### src/rtl/s100_ex_pkg.sv
// ---------------------------------------------------------------------------
// s100_ex_pkg
// Shared definitions for the S-100 bus exerciser:
//   - address pattern modes (up, down, walking-one, hold)
//   - bus cycle FSM state enum (IDLE, T1, T2, T3)
//   - active-low seven-segment digit patterns (gfedcba) for the mode display
// ---------------------------------------------------------------------------
package s100_ex_pkg;

  // Address pattern selected by the mode input
  typedef enum logic [1:0] {
    MODE_UP   = 2'd0,
    MODE_DOWN = 2'd1,
    MODE_WALK = 2'd2,
    MODE_HOLD = 2'd3
  } exMode_t;

  // One bus cycle is T1 -> T2 -> T3, then back to IDLE
  typedef enum logic [1:0] {
    IDLE = 2'd0,
    T1   = 2'd1,
    T2   = 2'd2,
    T3   = 2'd3
  } busState_t;

  // Active-low segment patterns, bit order gfedcba
  localparam logic [6:0] SEG7_DIGIT0 = 7'b1000000;
  localparam logic [6:0] SEG7_DIGIT1 = 7'b1111001;
  localparam logic [6:0] SEG7_DIGIT2 = 7'b0100100;
  localparam logic [6:0] SEG7_DIGIT3 = 7'b0110000;

  // Map a mode to its display digit
  function automatic logic [6:0] seg7Digit(input exMode_t m);
    case (m)
      MODE_UP:   seg7Digit = SEG7_DIGIT0;
      MODE_DOWN: seg7Digit = SEG7_DIGIT1;
      MODE_WALK: seg7Digit = SEG7_DIGIT2;
      default:   seg7Digit = SEG7_DIGIT3;
    endcase
  endfunction

endpackage

### src/rtl/s100_prescaler.sv
// ---------------------------------------------------------------------------
// s100_prescaler
// Down-counter that produces a one-clock tick every div_sel+1 clocks.
// Ports:
//   i_clk    in  1      clock, rising edge
//   i_rstN   in  1      synchronous active-low reset (loads div_sel)
//   div_sel  in  DIV_W  reload value; 0 gives a tick on every clock
//   tick     out 1      high for the clock in which the counter sits at 0
// ---------------------------------------------------------------------------
module s100_prescaler #(
  parameter int DIV_W = 16
) (
  input  logic             i_clk,
  input  logic             i_rstN,
  input  logic [DIV_W-1:0] div_sel,
  output logic             tick
);

  localparam logic [DIV_W-1:0] ONE = {{(DIV_W-1){1'b0}}, 1'b1};

  logic [DIV_W-1:0] r_count;

  // The tick is the zero condition itself, so the clock that reloads is the tick clock
  assign tick = (r_count == '0);

  // Count down to zero, then reload from div_sel
  always_ff @(posedge i_clk) begin
    if (!i_rstN) begin
      r_count <= div_sel;
    end else if (r_count == '0) begin
      r_count <= div_sel;
    end else begin
      r_count <= r_count - ONE;
    end
  end

endmodule

### src/rtl/s100_bus_exerciser.sv
// ---------------------------------------------------------------------------
// s100_bus_exerciser
// Generates repeating S-100 bus cycles (T1/T2/T3) paced by a prescaler, with
// an address that steps through a selectable pattern after every cycle.
// Optional feature macro: BUS_WRITE_EN (alternate read / write cycles).
// Ports:
//   pll0_2MHz       in   1       sole clock
//   n_reset         in   1       synchronous active-low reset
//   n_boardReset    in   1       push-button reset, combined with n_reset
//   pll0_LOCKED     in   1       PLL lock; low blocks new cycles
//   run             in   1       allows new bus cycles to start
//   mode            in   2       0 up, 1 down, 2 walking-one, 3 hold
//   div_sel         in   DIV_W   tick period minus one
//   S100adr         out  ADDR_W  bus address
//   pSYNC/pSTVAL/pDBIN/n_pWR/sMWRT  out 1  bus strobes (registered)
//   F_add_oe/F_bus_stat_oe/F_bus_ctl_oe out 1  active-low driver enables
//   SBCLEDS         out  8       active-low view of the top address byte
//   seg7            out  7       active-low mode digit
//   seg7_dp         out  1       heartbeat
//   boardActive     out  1       lock status delayed one clock
//   cycle_done      out  1       one-clock pulse after each completed cycle
//   overrun         out  1       sticky: a tick was lost
// ---------------------------------------------------------------------------
module s100_bus_exerciser
  import s100_ex_pkg::*;
#(
  parameter int ADDR_W = 20,
  parameter int DIV_W  = 16,
  parameter int HB_W   = 20
) (
  input  logic              pll0_2MHz,
  input  logic              n_reset,
  input  logic              n_boardReset,
  input  logic              pll0_LOCKED,
  input  logic              run,
  input  logic [1:0]        mode,
  input  logic [DIV_W-1:0]  div_sel,
  output logic [ADDR_W-1:0] S100adr,
  output logic              pSYNC,
  output logic              pSTVAL,
  output logic              pDBIN,
  output logic              n_pWR,
  output logic              sMWRT,
  output logic              F_add_oe,
  output logic              F_bus_stat_oe,
  output logic              F_bus_ctl_oe,
  output logic [7:0]        SBCLEDS,
  output logic [6:0]        seg7,
  output logic              seg7_dp,
  output logic              boardActive,
  output logic              cycle_done,
  output logic              overrun
);

  localparam logic [ADDR_W-1:0] ADR_ONE = {{(ADDR_W-1){1'b0}}, 1'b1};
  localparam logic [HB_W:0]     HB_ONE  = {{HB_W{1'b0}}, 1'b1};

  logic              w_rstN;
  logic              w_tick;
  logic              w_start;
  busState_t         r_state;
  exMode_t           r_modeLat;
  logic [ADDR_W-1:0] r_adr;
  logic              r_pending;
  logic              r_overrun;
  logic              r_done;
  logic              r_sync;
  logic              r_stval;
  logic              r_dbin;
  logic              r_enN;
  logic              r_active;
  logic [HB_W:0]     r_hb;
`ifdef BUS_WRITE_EN
  logic              r_odd;
  logic              r_nWr;
  logic              r_mwrt;
`endif

  // Either reset source holds the whole block in reset
  assign w_rstN = n_reset & n_boardReset;

  s100_prescaler #(.DIV_W(DIV_W)) u_prescaler (
    .i_clk  (pll0_2MHz),
    .i_rstN (w_rstN),
    .div_sel(div_sel),
    .tick   (w_tick)
  );

  // Next address for the latched pattern; walking-one recovers from any
  // non-one-hot value (including zero) by restarting at bit 0
  function automatic logic [ADDR_W-1:0] nextAdr(input exMode_t m,
                                                input logic [ADDR_W-1:0] a);
    case (m)
      MODE_UP:   nextAdr = a + ADR_ONE;
      MODE_DOWN: nextAdr = a - ADR_ONE;
      MODE_WALK: nextAdr = $onehot(a) ? {a[ADDR_W-2:0], a[ADDR_W-1]} : ADR_ONE;
      default:   nextAdr = a;
    endcase
  endfunction

  assign w_start = (r_state == IDLE) && (w_tick || r_pending) && run && pll0_LOCKED;

  // Bus cycle sequencer: strobes are registered alongside the state so each
  // one is valid for exactly the state it belongs to. A tick that lands
  // while a cycle is busy is remembered once; a second one marks overrun.
  always_ff @(posedge pll0_2MHz) begin
    if (!w_rstN) begin
      r_state   <= IDLE;
      r_modeLat <= MODE_UP;
      r_adr     <= '0;
      r_pending <= 1'b0;
      r_overrun <= 1'b0;
      r_done    <= 1'b0;
      r_sync    <= 1'b0;
      r_stval   <= 1'b1;
      r_dbin    <= 1'b0;
`ifdef BUS_WRITE_EN
      r_odd     <= 1'b0;
      r_nWr     <= 1'b1;
      r_mwrt    <= 1'b0;
`endif
    end else begin
      r_done <= 1'b0;
      case (r_state)
        IDLE: begin
          if (w_start) begin
            r_state   <= T1;
            r_sync    <= 1'b1;
            r_modeLat <= exMode_t'(mode);
          end
        end
        T1: begin
          r_state <= T2;
          r_sync  <= 1'b0;
          r_stval <= 1'b0;
        end
        T2: begin
          r_state <= T3;
          r_stval <= 1'b1;
`ifdef BUS_WRITE_EN
          if (r_odd) begin
            r_nWr  <= 1'b0;
            r_mwrt <= 1'b1;
          end else begin
            r_dbin <= 1'b1;
          end
`else
          r_dbin  <= 1'b1;
`endif
        end
        default: begin
          r_state <= IDLE;
          r_dbin  <= 1'b0;
          r_adr   <= nextAdr(r_modeLat, r_adr);
          r_done  <= 1'b1;
`ifdef BUS_WRITE_EN
          r_nWr   <= 1'b1;
          r_mwrt  <= 1'b0;
          r_odd   <= ~r_odd;
`endif
        end
      endcase

      if (r_state == IDLE) begin
        if (w_start) begin
          r_pending <= 1'b0;
        end
      end else if (w_tick && run) begin
        if (r_pending) begin
          r_overrun <= 1'b1;
        end else begin
          r_pending <= 1'b1;
        end
      end
    end
  end

  // Driver enables follow lock one clock late; lock status and heartbeat
  always_ff @(posedge pll0_2MHz) begin
    r_active <= pll0_LOCKED;
    if (!w_rstN) begin
      r_enN <= 1'b1;
      r_hb  <= '0;
    end else begin
      r_enN <= ~pll0_LOCKED;
      r_hb  <= r_hb + HB_ONE;
    end
  end

  assign S100adr       = r_adr;
  assign pSYNC         = r_sync;
  assign pSTVAL        = r_stval;
  assign pDBIN         = r_dbin;
`ifdef BUS_WRITE_EN
  assign n_pWR         = r_nWr;
  assign sMWRT         = r_mwrt;
`else
  assign n_pWR         = 1'b1;
  assign sMWRT         = 1'b0;
`endif
  assign F_add_oe      = r_enN;
  assign F_bus_stat_oe = r_enN;
  assign F_bus_ctl_oe  = r_enN;
  assign SBCLEDS       = ~r_adr[ADDR_W-1 -: 8];
  assign seg7          = seg7Digit(exMode_t'(mode));
  assign seg7_dp       = r_hb[HB_W];
  assign boardActive   = r_active;
  assign cycle_done    = r_done;
  assign overrun       = r_overrun;

endmodule

### config.mk
export PLATFORM = asap7
export DESIGN_NAME = s100_bus_exerciser
export DESIGN_NICKNAME = d
export VERILOG_FILES = /design/src/rtl/s100_ex_pkg.sv /design/src/rtl/s100_prescaler.sv /design/src/rtl/s100_bus_exerciser.sv
export SDC_FILE = /design/constraint.sdc
export NUM_CORES = 1
export LEC_CHECK = 0
export BUFFER_PORTS_ARGS = -buffer_cell BUFx2_ASAP7_75t_R
export CAP_MARGIN = 5
export CORE_ASPECT_RATIO = 1.25
export CORE_MARGIN = 2.5
export CORE_UTILIZATION = 35
export CORNER = TC
export CTS_CLUSTER_DIAMETER = 30
export DETAILED_ROUTE_END_ITERATION = 8
export SYNTH_ARGS = -nofsm -noshare
export SYNTH_HDL_FRONTEND = slang
export SYNTH_HIERARCHICAL = 1
export SYNTH_MINIMUM_KEEP_SIZE = 0
export SYNTH_SLANG_ARGS = --single-unit
### constraint.sdc
# times in ps, capacitances in fF
create_clock -name pll0_2MHz -period 1740 [get_ports pll0_2MHz]
set_clock_uncertainty 20 [all_clocks]
set_input_delay 348 -clock pll0_2MHz [delete_from_list [all_inputs] [get_ports pll0_2MHz]]
set_output_delay 348 -clock pll0_2MHz [all_outputs]
set_load 3 [all_outputs]
==> results of run 1 <==
==> critical path, delay by kind of cell <==
family / cells / cell delay [ps]
and+or+nand+nor: 1 / 24
buffers and inverters: 3 / 57
==> layout by cell type (no fill, tap or decap), types with 15 or more instances in the layout <==
| cell type | n |
|---|---|
| AO221x1 | 15 |
| AND4x1 | 16 |
| NOR2x1 | 16 |
| OA211x2 | 24 |
| AO21x1 | 28 |
| NAND2x1 | 31 |
| AND2x2 | 20 |
| XNOR2x2 | 29 |
| DFFHQNx1 | 69 |
| OA21x2 | 36 |
| OR3x1 | 22 |
| INVx1 | 51 |
| AND3x1 | 25 |
| BUFx2 | 67 |
==> routing by layer <==
| layer | global-route usage (%) | routed length [um] | up-vias |
|---|---|---|---|
| M2 | 10.9 | 604 | 2802 |
| M1 | - | - | 1922 |
| M4 | 2.11 | 138 | 51 |
| M6 | 0 | 0 | 0 |
| M5 | 1.81 | 64 | 0 |
| M7 | 0 | 0 | - |
| M3 | 10.7 | 759 | 263 |
==> sequential cells by signal, indices dropped and copies added, names as in the netlist <==
name,count
cycle_done,1
pDBIN,1
S100adr,20
F_add_oe,1
pSTVAL,1
u_prescaler/r_count,16
pSYNC,1
r_hb,21
r_pending,1
boardActive,1
overrun,1
r_state,2
r_modeLat,2
==> cell type report <==
class                   count  area, um2
well taps                 112       3.27
flip-flops and latches     69       20.1
inverters                  51       2.23
tie cells                   3      0.131
multi-input cells         367       41.7
clock buffers              14       1.81
clock inverters             1      0.102
repair buffers             68       4.99
fillers                   954        112
==> how the worst max path moves through the flow <==
stage / startpoint / endpoint / slack [ps] / cells past startpoint
after global routing: S100adr[3]$_SDFFE_PN0P_ / S100adr[7]$_SDFFE_PN0P_ / 926 / 13
final: mode[1] / seg7[3] / 942 / 4
after global placement: mode[1] / seg7[3] / 943 / 4
after floorplan: mode[1] / seg7[3] / 943 / 3
after CTS: mode[1] / seg7[3] / 941 / 4
after detailed placement: mode[1] / seg7[3] / 942 / 4
==> report_power, final <==
part | internal [mW] | switching (mW)
registers | 0.0477 | 0.00139
clock network | 0.0198 | 0.0173
logic | 0.00435 | 0.00338
==> through the flow <==
step	std cells	hold WS [ps]	instance area [um2]	setup WS [ps]	power (mW)
after floorplan	531	31.9	67.3	943	0.0573
after global placement	670	33.7	72.4	943	0.0587
after detailed placement	670	34.8	72.4	942	0.0588
after CTS	685	34.8	74.3	941	0.0945
after global routing	685	37.6	74.3	926	0.0963
final	685	34.7	74.3	942	0.0939
==> cell families (layout without fill, tap and decap cells) <==
kind of cell               Yosys count  in the layout  share of synthesized area, %
xor gates and xnor gates            37             37                          8.84
adders and majority gates           14             14                          4.03
AOI/OAI and AO/OA                  151            151                          25.8
buffers and inverters               92            134                          8.00
and+or+nand+nor                    165            165                          23.3
other                                2              3                         0.130
DFF                                 69             69                          29.9
==> flow_results.xml, run 1 <==
<?xml version="1.0" encoding="UTF-8"?>
<metrics>
  <group name="logic_synthesis">
    <metric name="synth.top_cells.by_count" unit="">69 x DFFHQNx1, 51 x INVx1, 38 x BUFx2, 36 x OA21x2, 31 x NAND2x1</metric>
    <metric name="yosysSeqAreaShare" unit="%">29.9</metric>
    <metric name="netlist_top_cells_area" unit="">DFFHQNx1 30%, XNOR2x2 6.9%, OA21x2 5.5%, OA211x2 4.2%, BUFx2 4.1%</metric>
    <metric name="yosys_warnings" unit="">33</metric>
    <metric name="async_flop_share" unit="%">0</metric>
    <metric name="synth_area_leader_cell" unit="">DFFHQNx1</metric>
    <metric name="synthesis.area_per_instance" unit="um2">0.127</metric>
    <metric name="netlist_instances" unit="">530</metric>
    <metric name="synth_most_common_cell" unit="">DFFHQNx1</metric>
    <metric name="syn-cell-area" unit="um2">67.3</metric>
    <metric name="yosysUniqueCellTypes" unit="">40</metric>
    <metric name="synth.ff_latch_count" unit="">69</metric>
    <metric name="yosys_most_used_dff" unit="">DFFHQNx1</metric>
    <metric name="netlist.area_leader.share" unit="%">29.9</metric>
  </group>
  <group name="critical_path">
    <metric name="startpoint_type" unit="">input pin</metric>
    <metric name="r2r-end" unit="">S100adr[10]$_SDFFE_PN0P_</metric>
    <metric name="crit_chain" unit="">BUFx2 -&gt; INVx1 -&gt; AND2x2 -&gt; BUFx2</metric>
    <metric name="critical_path.most_common_cell" unit="">BUFx2</metric>
    <metric name="r2r-start" unit="">S100adr[3]$_SDFFE_PN0P_</metric>
    <metric name="cp_data_required_time" unit="ps">1372</metric>
    <metric name="crit_arrival" unit="ps">430</metric>
    <metric name="setup.reg_to_reg.worst_slack" unit="ps">949</metric>
    <metric name="crit_path_end_kind" unit="">output port</metric>
    <metric name="crit_path_max_fanout" unit="">3</metric>
    <metric name="cpMaxStageDelayCell" unit="">AND2x2</metric>
    <metric name="length_in_cells_of_the_worst_reg_to_reg_path" unit="">13</metric>
    <metric name="timing_worst_setup_path_type" unit="">in2out</metric>
    <metric name="crit_path_max_incr_delay" unit="ps">24</metric>
  </group>
  <group name="job">
    <metric name="cap_viol_max_count" unit="">0</metric>
  </group>
  <group name="floorplan">
    <metric name="fp_rows" unit="">56</metric>
    <metric name="floorplan.die_area" unit="um2">357</metric>
    <metric name="starting_density" unit="%">36.1</metric>
    <metric name="dieHeight" unit="um">20.5</metric>
    <metric name="floorplan.core_area" unit="um2">186</metric>
    <metric name="ioPinCount" unit="">70</metric>
    <metric name="die_width" unit="um">17.4</metric>
  </group>
  <group name="sta">
    <metric name="unrepaired_setup_endpoints_after_global_routing" unit="">no</metric>
    <metric name="final-max-slew-violation-count" unit="">0</metric>
    <metric name="finalHoldViolCount" unit="">0</metric>
    <metric name="timing.max_slew.rel_slack" unit="%">51.8</metric>
    <metric name="fin_tns_setup" unit="ps">0</metric>
    <metric name="final_cycle_share" unit="%">45.8</metric>
    <metric name="min_period" unit="ps">798</metric>
    <metric name="fmaxAchievable" unit="MHz">1250</metric>
    <metric name="max_slew.worst_pin.slew" unit="ps">154</metric>
    <metric name="setup_violations" unit="">0</metric>
  </group>
  <group name="clock_network">
    <metric name="postCtsHoldBufs" unit="">0</metric>
    <metric name="cts.path.max_buffers" unit="">2</metric>
    <metric name="numCtsBuffers" unit="">9</metric>
    <metric name="htree_levels" unit="">3</metric>
    <metric name="root_buffer" unit="">BUFx4</metric>
    <metric name="worst_skew_pair.late_latency" unit="ps">65</metric>
    <metric name="post_cts.repair.setup_buffers" unit="">0</metric>
    <metric name="cts_resized" unit="">0</metric>
    <metric name="clock_sink_count" unit="">69</metric>
    <metric name="clkTransAtPathRegs" unit="ps">21</metric>
    <metric name="tritoncts" unit="">done</metric>
  </group>
  <group name="placement">
    <metric name="detailed_place_hpwl" unit="um">1140</metric>
    <metric name="place_congestion" unit="">0.520</metric>
    <metric name="port-buffer-count" unit="">66</metric>
  </group>
  <group name="drt">
    <metric name="initialDrtViolationCount" unit="">129</metric>
    <metric name="detail_route.first_pass.iterations" unit="">4</metric>
    <metric name="ant_nets" unit="">0</metric>
    <metric name="via_count" unit="">5038</metric>
    <metric name="viasPerCell" unit="">7.35</metric>
    <metric name="routed_wire_length_per_instance" unit="um">2.29</metric>
    <metric name="route.detailed.drc" unit="">0</metric>
    <metric name="detail_route.wirelength" unit="um">1570</metric>
  </group>
  <group name="min_path">
    <metric name="min_to" unit="">overrun$_SDFFE_PN0P_</metric>
    <metric name="worstHoldStart" unit="">overrun$_SDFFE_PN0P_</metric>
    <metric name="hold-path-cell-count" unit="">1</metric>
    <metric name="hold_path.class" unit="">reg2reg</metric>
  </group>
  <group name="layout">
    <metric name="layout-drive-gt1-share" unit="%">39.3</metric>
    <metric name="final_net_count" unit="">604</metric>
    <metric name="area_growth" unit="%">10.5</metric>
    <metric name="utilization" unit="%">39.9</metric>
    <metric name="insertedDiodeCount" unit="">0</metric>
  </group>
  <group name="power">
    <metric name="power_per_cell_area" unit="nW/um2">1260</metric>
    <metric name="p_leak" unit="nW">72.5</metric>
    <metric name="ir_worst_vdd" unit="uV">317</metric>
  </group>
  <group name="global_route">
    <metric name="gr-total-overflow" unit="">0</metric>
    <metric name="global_route.usage.total" unit="%">5.26</metric>
    <metric name="grt_pass1_wl" unit="um">2410</metric>
    <metric name="grt_max_degree" unit="">43</metric>
    <metric name="number_of_global_route_vias_before_repair" unit="">4740</metric>
  </group>
  <group name="outcome">
    <metric name="outcome" unit="">completed</metric>
  </group>
</metrics>
No activity file was read; power rests on OpenSTA's default activity.
==> inputs of run 2 (changes only) <==
clock period = 810 ps   (was 1740 ps; I/O delays follow)
==> flow_results.xml, run 2 (synthesized netlist as in run 1, its figures left out) <==
<?xml version="1.0" encoding="UTF-8"?>
<metrics>
  <group name="outcome">
    <metric name="outcome" unit="">completed</metric>
  </group>
  <group name="sta">
    <metric name="finalHoldViolCount" unit="">0</metric>
    <metric name="timing.max_slew.rel_slack" unit="%">53.1</metric>
    <metric name="final_cycle_share" unit="%">90.6</metric>
    <metric name="final-max-slew-violation-count" unit="">0</metric>
    <metric name="unrepaired_setup_endpoints_after_global_routing" unit="">no</metric>
    <metric name="fmaxAchievable" unit="MHz">1360</metric>
    <metric name="min_period" unit="ps">734</metric>
    <metric name="setup_violations" unit="">0</metric>
    <metric name="max_slew.worst_pin.slew" unit="ps">150</metric>
    <metric name="fin_tns_setup" unit="ps">0</metric>
  </group>
  <group name="power">
    <metric name="clock_power_share" unit="%">37.8</metric>
    <metric name="ir_worst_vdd" unit="uV">649</metric>
    <metric name="switching_power_summed_over_all_nets" unit="mW">0.0473</metric>
    <metric name="p_leak" unit="nW">72.6</metric>
    <metric name="power_per_cell_area" unit="nW/um2">2640</metric>
    <metric name="pwr-share-seq" unit="%">53.8</metric>
    <metric name="netSwitchingFraction" unit="%">24.1</metric>
    <metric name="share_comb_of_total_power" unit="%">8.5</metric>
    <metric name="p_int" unit="mW">0.149</metric>
  </group>
  <group name="clock_network">
    <metric name="cts_resized" unit="">0</metric>
    <metric name="clkTransAtPathRegs" unit="ps">23</metric>
    <metric name="cts.path.max_buffers" unit="">2</metric>
    <metric name="tritoncts" unit="">done</metric>
    <metric name="htree_levels" unit="">3</metric>
    <metric name="root_buffer" unit="">BUFx4</metric>
    <metric name="worst_skew_pair.late_latency" unit="ps">63</metric>
    <metric name="numCtsBuffers" unit="">9</metric>
    <metric name="postCtsHoldBufs" unit="">0</metric>
    <metric name="clock_sink_count" unit="">69</metric>
    <metric name="post_cts.repair.setup_buffers" unit="">0</metric>
  </group>
  <group name="layout">
    <metric name="filler_cell_count" unit="">970</metric>
    <metric name="mostFrequentLayoutCell" unit="">DFFHQNx1</metric>
    <metric name="utilization" unit="%">39.9</metric>
    <metric name="area_used_by_multi_input_combinational_logic" unit="um2">41.7</metric>
    <metric name="insertedDiodeCount" unit="">0</metric>
    <metric name="area.sequential" unit="um2">20.1</metric>
    <metric name="max_flop_register" unit="">r_hb</metric>
    <metric name="area_growth" unit="%">10.6</metric>
    <metric name="final_net_count" unit="">606</metric>
    <metric name="layout-drive-gt1-share" unit="%">39.6</metric>
    <metric name="largest_reg_flops" unit="">21</metric>
    <metric name="mostFrequentLayoutCells" unit="">69 x DFFHQNx1, 67 x BUFx2, 51 x INVx1</metric>
  </group>
  <group name="critical_path">
    <metric name="r2r-end" unit="">S100adr[14]$_SDFFE_PN0P_</metric>
    <metric name="startpoint_type" unit="">register</metric>
    <metric name="setup.reg_to_reg.worst_slack" unit="ps">76</metric>
    <metric name="worst_path_dominant_cell_family" unit="">adder cells</metric>
    <metric name="crit_chain" unit="">FAx1 -&gt; INVx1 -&gt; FAx1 -&gt; INVx1 -&gt; FAx1 -&gt; INVx1 -&gt; FAx1 -&gt; MAJx2 -&gt; OR5x1 -&gt; AO221x1 -&gt; INVx1 -&gt; AO221x1 -&gt; OA211x2</metric>
    <metric name="timing_worst_setup_path_type" unit="">reg2reg</metric>
    <metric name="crit_path_max_incr_delay" unit="ps">96</metric>
    <metric name="length_in_cells_of_the_worst_reg_to_reg_path" unit="">13</metric>
    <metric name="cpMaxStageDelayCell" unit="">DFFHQNx1</metric>
    <metric name="crit_path_max_fanout" unit="">15</metric>
    <metric name="cp_data_required_time" unit="ps">842</metric>
    <metric name="crit_arrival" unit="ps">766</metric>
    <metric name="crit_path_end_kind" unit="">register</metric>
    <metric name="r2r-start" unit="">S100adr[7]$_SDFFE_PN0P_</metric>
    <metric name="number_of_buffers_and_inverters_on_the_critical_path" unit="">4</metric>
  </group>
  <group name="global_route">
    <metric name="gr-total-overflow" unit="">0</metric>
    <metric name="global_route.usage.total" unit="%">5.22</metric>
    <metric name="grt_pass1_wl" unit="um">2390</metric>
    <metric name="number_of_global_route_vias_before_repair" unit="">4581</metric>
    <metric name="grt_max_degree" unit="">43</metric>
  </group>
  <group name="drt">
    <metric name="detail_route.first_pass.iterations" unit="">6</metric>
    <metric name="route.layer.m2.wl" unit="um">587</metric>
    <metric name="m4_length" unit="um">142</metric>
    <metric name="detail_route.wirelength" unit="um">1550</metric>
    <metric name="via_count" unit="">4998</metric>
    <metric name="m3_length" unit="um">754</metric>
    <metric name="viasPerCell" unit="">7.26</metric>
    <metric name="routed_wire_length_per_instance" unit="um">2.25</metric>
    <metric name="initialDrtViolationCount" unit="">154</metric>
    <metric name="ant_nets" unit="">0</metric>
    <metric name="route.detailed.drc" unit="">0</metric>
  </group>
  <group name="floorplan">
    <metric name="ioPinCount" unit="">70</metric>
    <metric name="dieHeight" unit="um">20.5</metric>
    <metric name="floorplan.core_area" unit="um2">186</metric>
    <metric name="fp_rows" unit="">56</metric>
    <metric name="die_width" unit="um">17.4</metric>
    <metric name="starting_density" unit="%">36.1</metric>
    <metric name="floorplan.die_area" unit="um2">357</metric>
  </group>
  <group name="placement">
    <metric name="detailed_place_hpwl" unit="um">1130</metric>
    <metric name="place_congestion" unit="">0.523</metric>
    <metric name="port-buffer-count" unit="">66</metric>
  </group>
  <group name="min_path">
    <metric name="hold-path-cell-count" unit="">1</metric>
    <metric name="worstHoldStart" unit="">overrun$_SDFFE_PN0P_</metric>
    <metric name="hold_path.class" unit="">reg2reg</metric>
    <metric name="min_to" unit="">overrun$_SDFFE_PN0P_</metric>
  </group>
  <group name="job">
    <metric name="cap_viol_max_count" unit="">0</metric>
  </group>
</metrics>
run 2: per-stage QoR:
step	hold WS [ps]	instance area (um2)	total power [mW]	setup WS (ps)	cells
detailed placement	34.4	72.6	0.126	78.7	672
floorplan	31.9	67.3	0.123	88.7	531
global route	35.4	74.4	0.202	46.1	688
global placement	33.4	72.6	0.126	95.2	672
CTS	34.4	74.4	0.197	79.2	688
finish	34.1	74.4	0.196	75.9	688
run 2: worst reg2reg max path, stage delays in order, from the launching register on:
cell	delay [ps]
DFFHQNx1	96
FAx1	84
INVx1	23
FAx1	42
INVx1	21
FAx1	57
INVx1	23
FAx1	86
MAJx2	45
OR5x1	46
AO221x1	48
INVx1	60
AO221x1	46
OA211x2	27
run 2: layer usage:
layer / GRT usage (%) / share of wire [%]
M7: 0 / 0
M4: 2.13 / 9.2
M6: 0 / 0
M5: 1.78 / 4.2
M2: 11.0 / 38
M3: 10.5 / 49
run 2: layout make-up:
cell class / instances / share of cell area [%]
multi-input combinational: 367 / 56.0
sequential: 69 / 27.1
timing repair buffer: 70 / 6.94
tap: 112 / 4.39
inverter: 51 / 3.00
clock buffer: 14 / 2.20
clock inverter: 2 / 0.196
tie: 3 / 0.176
run 2: how the worst max path moves through the flow:
stage                                  from                        to  depth (start not counted)
global route        S100adr[7]$_SDFFE_PN0P_  S100adr[10]$_SDFFE_PN0P_                         13
detailed placement  S100adr[3]$_SDFFE_PN0P_  S100adr[14]$_SDFFE_PN0P_                         13
CTS                 S100adr[3]$_SDFFE_PN0P_  S100adr[10]$_SDFFE_PN0P_                         13
finish              S100adr[7]$_SDFFE_PN0P_  S100adr[14]$_SDFFE_PN0P_                         13
global placement    S100adr[7]$_SDFFE_PN0P_   S100adr[7]$_SDFFE_PN0P_                         13
floorplan           S100adr[3]$_SDFFE_PN0P_  S100adr[11]$_SDFFE_PN0P_                         15
run 2: power groups by stage:
| stage | clock (mW) | combinational (mW) | sequential, mW |
|---|---|---|---|
| finish | 0.0740 | 0.0166 | 0.105 |
| floorplan | 0 | 0.0138 | 0.109 |
| detailed placement | 0 | 0.0167 | 0.110 |
| CTS | 0.0752 | 0.0167 | 0.105 |
| global route | 0.0786 | 0.0175 | 0.106 |
| global placement | 0 | 0.0166 | 0.110 |
